## src/rtl/mac_accumulator_pkg.sv

```systemverilog
// mac_accumulator_pkg: shared FSM state encoding and default widths for the MAC accumulator
package mac_accumulator_pkg;
    localparam int ACC_W_DEF = 24;
    localparam int LEN_W_DEF = 8;
    typedef enum logic [1:0] {
        IDLE  = 2'd0,
        ACCUM = 2'd1,
        DONE  = 2'd2
    } state_t;
endpackage

```

## src/rtl/mac_accumulator_if.sv

```systemverilog
// mac_accumulator_if: product-in and result-out handshake channels
//   prod_valid/prod_ready/Prod : 16-bit product stream from the multiplier
//   acc_valid/acc_ready/Acc    : ACC_W-bit result toward writeback
//   slave modport = accumulator side, master modport = producer/consumer side
interface mac_accumulator_if
    import mac_accumulator_pkg::*;
#(
    parameter int ACC_W = ACC_W_DEF
);
    logic             prod_valid;
    logic             prod_ready;
    logic [15:0]      Prod;
    logic             acc_valid;
    logic             acc_ready;
    logic [ACC_W-1:0] Acc;
    modport slave (input prod_valid, Prod, acc_ready, output prod_ready, acc_valid, Acc);
    modport master (output prod_valid, Prod, acc_ready, input prod_ready, acc_valid, Acc);
endinterface

```

## src/rtl/mac_accumulator_acc_adder.sv

```systemverilog
// mac_accumulator_acc_adder: ACC_W-bit accumulate add with carry out and optional saturation
//   a     : current accumulator value
//   b     : 16-bit product, zero-extended
//   sum   : next accumulator value (wrapped, or all ones on carry when saturating)
//   carry : carry out of bit ACC_W-1
//   Macro MAC_ACCUMULATOR_SATURATE_EN selects saturation instead of wrap.
module mac_accumulator_acc_adder
    import mac_accumulator_pkg::*;
#(
    parameter int ACC_W = ACC_W_DEF
) (
    input  logic [ACC_W-1:0] a,
    input  logic [15:0]      b,
    output logic [ACC_W-1:0] sum,
    output logic             carry
);
    logic [ACC_W:0] full;
    always_comb begin
        full  = {1'b0, a} + (ACC_W+1)'(b);
        carry = full[ACC_W];
`ifdef MAC_ACCUMULATOR_SATURATE_EN
        // once saturated, any nonzero add carries again and zero adds keep all ones
        sum   = carry ? '1 : full[ACC_W-1:0];
`else
        sum   = full[ACC_W-1:0];
`endif
    end
endmodule

```

## src/rtl/mac_accumulator.sv

```systemverilog
// mac_accumulator: sums a programmed number of 16-bit products into a registered accumulator
//   clk, rst  : clock, synchronous active-high reset
//   start/len : begin an accumulation of len terms (sampled only in IDLE)
//   bus       : product input and result output handshakes (slave side)
//   busy      : high in ACCUM or DONE
//   overflow  : sticky per operation, carry out of ACC_W seen
//   Optional macro MAC_ACCUMULATOR_SATURATE_EN: saturate instead of wrap.
module mac_accumulator
    import mac_accumulator_pkg::*;
#(
    parameter int ACC_W = ACC_W_DEF,
    parameter int LEN_W = LEN_W_DEF
) (
    input  logic             clk,
    input  logic             rst,
    input  logic             start,
    input  logic [LEN_W-1:0] len,
    mac_accumulator_if.slave bus,
    output logic             busy,
    output logic             overflow
);
    state_t           state, nxt;
    logic [ACC_W-1:0] acc, sum;
    logic [LEN_W-1:0] remaining;
    logic             carry, xfer;

    mac_accumulator_acc_adder #(.ACC_W(ACC_W)) u_add (
        .a     (acc),
        .b     (bus.Prod),
        .sum   (sum),
        .carry (carry)
    );

    assign xfer = (state == ACCUM) && bus.prod_valid;

    always_ff @(posedge clk) begin
        if (rst) state <= IDLE;
        else     state <= nxt;
    end

    always_comb begin
        nxt = state;
        unique case (state)
            IDLE:    if (start) nxt = (len != '0) ? ACCUM : DONE;
            ACCUM:   if (xfer && remaining == LEN_W'(1)) nxt = DONE;
            DONE:    if (bus.acc_ready) nxt = IDLE;
            default: nxt = IDLE;
        endcase
    end

    always_comb begin
        bus.prod_ready = state == ACCUM;
        bus.acc_valid  = state == DONE;
        bus.Acc        = acc;
        busy           = state != IDLE;
    end

    always_ff @(posedge clk) begin
        if (rst) begin
            acc       <= '0;
            overflow  <= 1'b0;
            remaining <= '0;
        end else if (state == IDLE && start) begin
            acc       <= '0;
            overflow  <= 1'b0;
            remaining <= len;
        end else if (xfer) begin
            acc       <= sum;
            overflow  <= overflow | carry;
            remaining <= remaining - LEN_W'(1);
        end
    end
endmodule

```

## src/flat_wrapper.sv

```systemverilog
// flat-port wrapper written by rule: the top's interface ports become plain ports
module mac_accumulator_flat import mac_accumulator_pkg::*;
#(
    parameter int ACC_W = ACC_W_DEF,
    parameter int LEN_W = LEN_W_DEF
)
  (clk, rst, start, len, busy, overflow, bus_prod_valid, bus_Prod, bus_acc_ready, bus_prod_ready, bus_acc_valid, bus_Acc);
  mac_accumulator_if #(.ACC_W(ACC_W)) bus_i ();
  input  logic clk;
  input  logic rst;
  input  logic start;
  input  logic [LEN_W-1:0] len;
  output logic busy;
  output logic overflow;
  input wire logic [$bits(bus_i.prod_valid)-1:0] bus_prod_valid;
  input wire logic [$bits(bus_i.Prod)-1:0] bus_Prod;
  input wire logic [$bits(bus_i.acc_ready)-1:0] bus_acc_ready;
  output wire logic [$bits(bus_i.prod_ready)-1:0] bus_prod_ready;
  output wire logic [$bits(bus_i.acc_valid)-1:0] bus_acc_valid;
  output wire logic [$bits(bus_i.Acc)-1:0] bus_Acc;
  assign bus_i.prod_valid = bus_prod_valid;
  assign bus_i.Prod = bus_Prod;
  assign bus_i.acc_ready = bus_acc_ready;
  assign bus_prod_ready = bus_i.prod_ready;
  assign bus_acc_valid = bus_i.acc_valid;
  assign bus_Acc = bus_i.Acc;
  mac_accumulator #(.ACC_W(ACC_W), .LEN_W(LEN_W)) u_core (.clk(clk), .rst(rst), .start(start), .len(len), .bus(bus_i), .busy(busy), .overflow(overflow));
endmodule
```

## config.mk

```make
export PLATFORM = ihp-sg13g2
export DESIGN_NAME = mac_accumulator_flat
export DESIGN_NICKNAME = d
export VERILOG_FILES = /design/src/rtl/mac_accumulator_pkg.sv /design/src/rtl/mac_accumulator_if.sv /design/src/rtl/mac_accumulator_acc_adder.sv /design/src/rtl/mac_accumulator.sv /design/src/flat_wrapper.sv
export SDC_FILE = /design/constraint.sdc
export NUM_CORES = 1
export LEC_CHECK = 0
export ABC_AREA = 1
export BUFFER_PORTS_ARGS = -buffer_cell sg13g2_buf_2
export CAP_MARGIN = 15
export CORE_MARGIN = 24
export CORE_UTILIZATION = 37
export CTS_BUF_LIST = sg13g2_buf_4 sg13g2_buf_8 sg13g2_buf_16
export CTS_CLUSTER_DIAMETER = 100
export DETAILED_ROUTE_END_ITERATION = 7
export PLACE_DENSITY = 0.65
export RECOVER_POWER = 25
export SYNTH_ARGS = -nofsm -noshare
export SYNTH_HDL_FRONTEND = slang
export SYNTH_SLANG_ARGS = --single-unit
```

## constraint.sdc

```tcl
create_clock -name clk -period 1.78 [get_ports clk]
set_input_delay 0.445 -clock clk [delete_from_list [all_inputs] [get_ports clk]]
set_output_delay 0.445 -clock clk [all_outputs]
set_load 0.05 [all_outputs]
```

==> summary.txt, run 1 <==
Outcome
  • Outcome: complete, but fails checks
  • Failing checks: negative setup slack

Die
  • Core Footprint: 10900 um2
  • Standard-cell rows: 27
  • Die X: 155 um
  • IO Pins: 57
  • N_taps: 0
  • Die area: 23900 um2
  • DIE HEIGHT: 155 um
  • Initial Util: 38.7%

Detailed routing
  • DR DRC count: 0
  • DRT iter0 DRCs: 94
  • Vias: 2380
  • Post-DR wirelength/cell: 19.1 um
  • Routed vias/inst: 5.09
  • Detailed Route WL: 8940 um
  • DR pass1 iterations: 4
  • Final ANT Viol Nets: 0

Synthesis
  • Avg Inst Size Synth: 13.1 um2
  • Cell area after synthesis: 4200 um2
  • Most frequent cell after synthesis: nand2_1
  • Synth Register Bits: 35
  • Count of cell types in the netlist: 28
  • Sequential-to-total area share from yosys stat: 40.8%
  • Synth Warn #: 1
  • Yosys top cell area share: 40.8%
  • Main synth FF type: dfrbpq_1
  • Cell taking the most area after synthesis: dfrbpq_1
  • Synth area leaders: dfrbpq_1, nand2_1, a21oi_1
  • Synth Instances: 322
  • Most common library cells after synthesis: nand2_1, nor2_1, dfrbpq_1, inv_1, a21oi_1

Finish
  • Share of layout cells above drive strength 1: 20.3%
  • Nets: 494
  • Non-filler cells, final: 468
  • Multi-input combinational cell area: 2270 um2
  • Antenna Cells: 0
  • Storage element area: 1720 um2
  • Post-layout util: 50.5%
  • Synth-to-layout area growth: 30.6%
  • Layout fillers: 679

Setup path
  • Crit path required time: 1890 ps
  • Worst Path Arrival: 1900 ps
  • Crit path launch type: input port
  • CP most frequent cell: nand2_2
  • Critical path type: input port to register
  • Max Fanout on Critical Path: 7
  • CP peak stage delay: 140 ps
  • CP Cell Sequence: buf_16, nand2_2, o21ai_1, nand2_1, nand2_2, nand2_2, nand2_2, nand2_2, nand3_1, nand3_1, nand2_2, nand2_2, nand2_2, nand2_2, nand2_2, nand2_2, nand2_2, nand2_2, a21oi_2, nand3_1, buf_1, nand2_2, a21oi_2
  • Worst path slowest cell: a21oi_2
  • CP Capture Type: register

STA
  • Setup violations, final: 1
  • Slew of the pin with the lowest slew margin: 257 ps
  • Max-slew violations: 0
  • RSZ-0062 raised after global routing: true
  • Max transition margin: 89.8%
  • Final Hold Fails: 0
  • Min Tclk post-route: 1790 ps
  • Pins over their fanout limit: 0
  • Final period util: 100%
  • Setup tns final: -8.89 ps
  • Final setup skew: 6.15 ps
  • Worst setup margin: -8.89 ps
  • Max Fclk: 559 MHz
  • Hold Slack: 307 ps

CTS
  • Total CTS buffers: 9
  • Max clock buf depth: 2
  • Root Buffer: buf_4
  • Clock sink count: 35
  • H-tree depth: 3
  • Post-cts hold buffer count: 0
  • Clock Latency Late Sink: 230 ps
  • CTS tree: built
  • Clock slew seen by the registers of the worst setup and hold paths: 40 ps

GRT
  • Vias in the first global route: 2369
  • Global-route wire length before repair: 14100 um
  • Largest net degree at the start of global routing: 9
  • Total gr overflow: 0
  • Initial antenna violation count: 0
  • Total GRT Usage: 5.26%

Power
  • Leakage Power: 356 nW
  • Total power: 0.00200 W
  • Pwr dens: 364 nW/um2
  • Maximum VDD drop: 4510 uV

Placement
  • IO Port Bufs: 56
  • Placed Cells: 446
  • Final GP Congestion: 0.517
  • HPWL Detailed: 7280 um

Flow run
  • Max Cap Viol: 0

Min path
  • Hold Crit Class: register to register
## cell families (layout without fill, tap and decap cells)
logic type,count (synthesis),after routing,synth area share (%)
AND/OR/NAND/NOR,156,156,31.2
AO/OA/AOI/OAI,70,70,16.1
buffers and inverters,43,155,5.96
flip-flops,35,35,40.8
XOR/XNOR,17,17,5.87
other,1,35,0.173
## layout make-up
class                      instances  area share (%)
clock buffer                       9            2.38
clock inverter                     5           0.496
inverter                          36            3.60
multi-input combinational        243            41.3
sequential                        35            31.3
tie                               35            4.63
timing repair buffer             105            16.3
## sequential cells by signal (all words and copies together) (netlist names)
name and flops:
u_core.state 2, u_core.overflow 1, u_core.remaining 8, u_core.bus.Acc 24
## metal layers
layer | GRT usage (%) | vias up | wire length [um]
Metal2 | 13.7 | 1021 | 5060
Metal4 | 0 | 0 | 188
Metal1 | - | 1329 | -
Metal5 | 0 | - | 0
Metal3 | 8.00 | 30 | 3690
## power by group
group / total (W) / internal [W] / switching, W
Clock: 0.000382 / 0.000193 / 0.000188
Sequential: 0.00118 / 0.00114 / 0.0000326
Combinational: 0.000440 / 0.000161 / 0.000280
Total: 0.00200 / 0.00150 / 0.000500
## repair_timing
action / 4_1_cts / 5_1_grt
endpoints found under the hold margin: 0 / 0
endpoints found under the setup margin: 0 / 11
setup buffers: 0 / 9
gates resized for setup: 0 / 12
## worst max-delay path, delay by kind of cell
family	cells	cell delay, ps
AOI/OAI and AO/OA	3	290
and+or+nand+nor	18	1030
buffers and inverters	2	160
## final timing paths
kind	slack [ps]	end	from	cells past startpoint
hold reg to reg	310	u_core.overflow	u_core.overflow	2
setup / recovery	-9	u_core.bus.Acc[20]	bus_Prod[0]	23
hold / removal	310	u_core.overflow	u_core.overflow	2
setup reg to reg	50	u_core.bus.Acc[20]	u_core.bus.Acc[0]	22
## stage by stage
| step | cell area, um2 | worst slack (ps) |
|---|---|---|
| final | 5490 | -8.89 |
| after global routing | 5490 | -114 |
| after detailed placement | 5200 | -195 |
| after global placement | 5200 | -152 |
| after CTS | 5360 | 42.8 |
| after floorplan | 4450 | -69.2 |
## placed cells by master, fill, tap and decap left out
master    count
nand2_2      20
nor4_1        3
nand4_1       3
nor2_2        4
nor3_2        1
and3_1        1
nor2_1       35
dfrbpq_1     33
nand2b_1      7
buf_2        51
buf_16        1
a221oi_1      4
a21oi_1      30
a21oi_2       5
buf_4         9
nand3b_1      2
inv_2         1
xor2_1       12
dfrbpq_2      2
a22oi_1       1
o21ai_1      30
and2_1        2
buf_1        53
nor3_1        8
nor2b_1       2
nand3_1       7
nand2_1      51
inv_1        40
xnor2_1       5
tiehi        35
or2_1         9
nor2b_2       1
(Power assumes the default switching activity.)
==> inputs of run 2 (changes only) <==
==> constraint.sdc (replaced) <==
create_clock -name clk -period 1.78 [get_ports clk]
set_input_delay 0.445 -clock clk [delete_from_list [all_inputs] [get_ports clk]]
set_output_delay 0.445 -clock clk [all_outputs]
set_load 0.1 [all_outputs]
==> run 2 against run 1 <==
The flow now finishes without violations. Clock skew increased by 0.80 ps. Clock-buffer cell count unchanged. Worst hold slack worse by 1.1 ps. Sequential power hardly changed. Wire length decreased by 4.5%. Highest routed layer unchanged. Clock power is 2% higher. Fmax increased by 1.9%. Register-to-register slack better by 30 ps.
==> summary.txt, run 2 (synthesized netlist as in run 1, its figures left out) <==
STA
  • RSZ-0062 raised after global routing: true
  • Min Tclk post-route: 1760 ps
  • Slew of the pin with the lowest slew margin: 434 ps
  • Final setup skew: 6.95 ps
  • Setup violations, final: 0
  • Pins over their fanout limit: 0
  • Final period util: 98.6%
  • Max transition margin: 82.7%
  • Max Fclk: 570 MHz
  • Max-slew violations: 0
  • Final Hold Fails: 0
  • Hold Slack: 306 ps

Die
  • Initial Util: 38.7%
  • IO Pins: 57
  • Standard-cell rows: 27
  • Core Footprint: 10900 um2
  • N_taps: 0
  • DIE HEIGHT: 155 um
  • Die X: 155 um
  • Die area: 23900 um2

Finish
  • Max reg flops: 24
  • Most common cell after layout, fill and taps aside: nand2_1
  • Commonest non-fill, non-tap cells in the layout: nand2_1, buf_2, buf_1
  • Non-filler cells, final: 458
  • Share of layout cells above drive strength 1: 20.5%
  • Antenna Cells: 0
  • Nets: 484
  • Synth-to-layout area growth: 28.7%

CTS
  • Total CTS buffers: 9
  • Clock slew seen by the registers of the worst setup and hold paths: 40 ps
  • Clock sink count: 35
  • Root Buffer: buf_4
  • Max clock buf depth: 2
  • H-tree depth: 3
  • Clock Latency Late Sink: 230 ps
  • CTS tree: built
  • Post-cts hold buffer count: 0

GRT
  • Total GRT Usage: 5.15%
  • Initial antenna violation count: 0
  • Total gr overflow: 0
  • Global-route wire length before repair: 14000 um
  • Largest net degree at the start of global routing: 9
  • Vias in the first global route: 2386

Detailed routing
  • Final ANT Viol Nets: 0
  • Vias: 2312
  • Post-DR wirelength/cell: 18.7 um
  • DR DRC count: 0
  • DR pass1 iterations: 4
  • DRT iter0 DRCs: 147
  • Detailed Route WL: 8540 um
  • Routed vias/inst: 5.05

Outcome
  • Outcome: finished clean

Power
  • Total power: 0.00206 W
  • Pwr dens: 380 nW/um2
  • Leakage Power: 360 nW
  • Maximum VDD drop: 4740 uV

Setup path
  • Crit path launch type: input port
  • Critical path type: input port to register
  • R2R setup slack: 80 ps
  • Reg2reg end: u_core.bus.Acc[22]
  • Worst Path Arrival: 1870 ps
  • Worst reg2reg path startpoint: u_core.bus.Acc[0]
  • Max Fanout on Critical Path: 6
  • R2R cell count: 22
  • Crit path required time: 1890 ps
  • CP Capture Type: register

Min path
  • Hold Startpoint: u_core.overflow
  • Hold Crit Depth: 2
  • Hold Path Sink: u_core.overflow
  • Hold Crit Class: register to register

Placement
  • Placed Cells: 441
  • Final GP Congestion: 0.504
  • IO Port Bufs: 56
  • HPWL Detailed: 7000 um

Flow run
  • Max Cap Viol: 0
[run 2: critical path, cell delays in order]
cell	delay (ps)
buf_16	50
nand2_2	50
o21ai_1	120
nand2_1	90
nand2_2	50
nand2_2	50
nand2_2	40
nand2_2	40
nand3_1	50
nand3_1	90
nand2_2	50
nand2_2	50
nand2_2	40
nand2_2	40
nand2_2	40
nand2_2	50
nand2_2	50
nand2_2	60
a21oi_2	120
buf_1	110
nand4_1	90
nand2_1	70
nor2_2	30
[run 2: area by class of cell]
type                    count  area (um2)
fillers                   685        5460
clock buffers               9         131
repair buffers             95         816
clock inverters             5        27.2
inverters                  36         198
multi-input cells         243        2260
tie cells                  35         254
flip-flops and latches     35        1720
[run 2: where the power goes]
| group | switching [W] | total, W | internal, W |
|---|---|---|---|
| Sequential | 0.0000323 | 0.00118 | 0.00114 |
| Combinational | 0.000334 | 0.000490 | 0.000156 |
| Clock | 0.000196 | 0.000389 | 0.000194 |
| Total | 0.000562 | 0.00206 | 0.00149 |
[run 2: through the flow]
stage	utilization (%)	instance area (um2)	setup WS, ps	TNS [ps]
after floorplan	-	4460	-79.5	-496
after global routing	49.7	5410	-109	-927
after global placement	47.6	5180	-149	-1450
after detailed placement	47.6	5180	-183	-1740
after CTS	49.1	5340	57.0	0
final	49.7	5410	24.2	0
[run 2: worst max-delay path by stage]
stage | from | slack [ps] | to | depth (start not counted)
6_report | bus_Prod[0] | 20 | u_core.bus.Acc[22] | 23
5_1_grt | bus_Prod[0] | -110 | u_core.bus.Acc[21] | 23
4_1_cts | bus_Prod[0] | 60 | u_core.overflow | 23
3_5_place_dp | bus_Prod[0] | -180 | u_core.bus.Acc[18] | 24
3_3_place_gp | bus_Prod[0] | -150 | u_core.bus.Acc[18] | 24
2_1_floorplan | bus_Prod[0] | -80 | u_core.bus.Acc[18] | 23
[run 2: per-layer routing]
metal	track usage [%]	routed length [um]	vias up
Metal4	0	122	0
Metal3	8.13	3730	18
Metal5	0	0	-
Metal2	13.0	4680	988
Metal1	-	-	1306
[run 2: what timing repair did]
action / 4_1_cts / 5_1_grt
endpoints found under the setup margin: 0 / 11
setup buffers: 0 / 4
resized for setup: 0 / 9
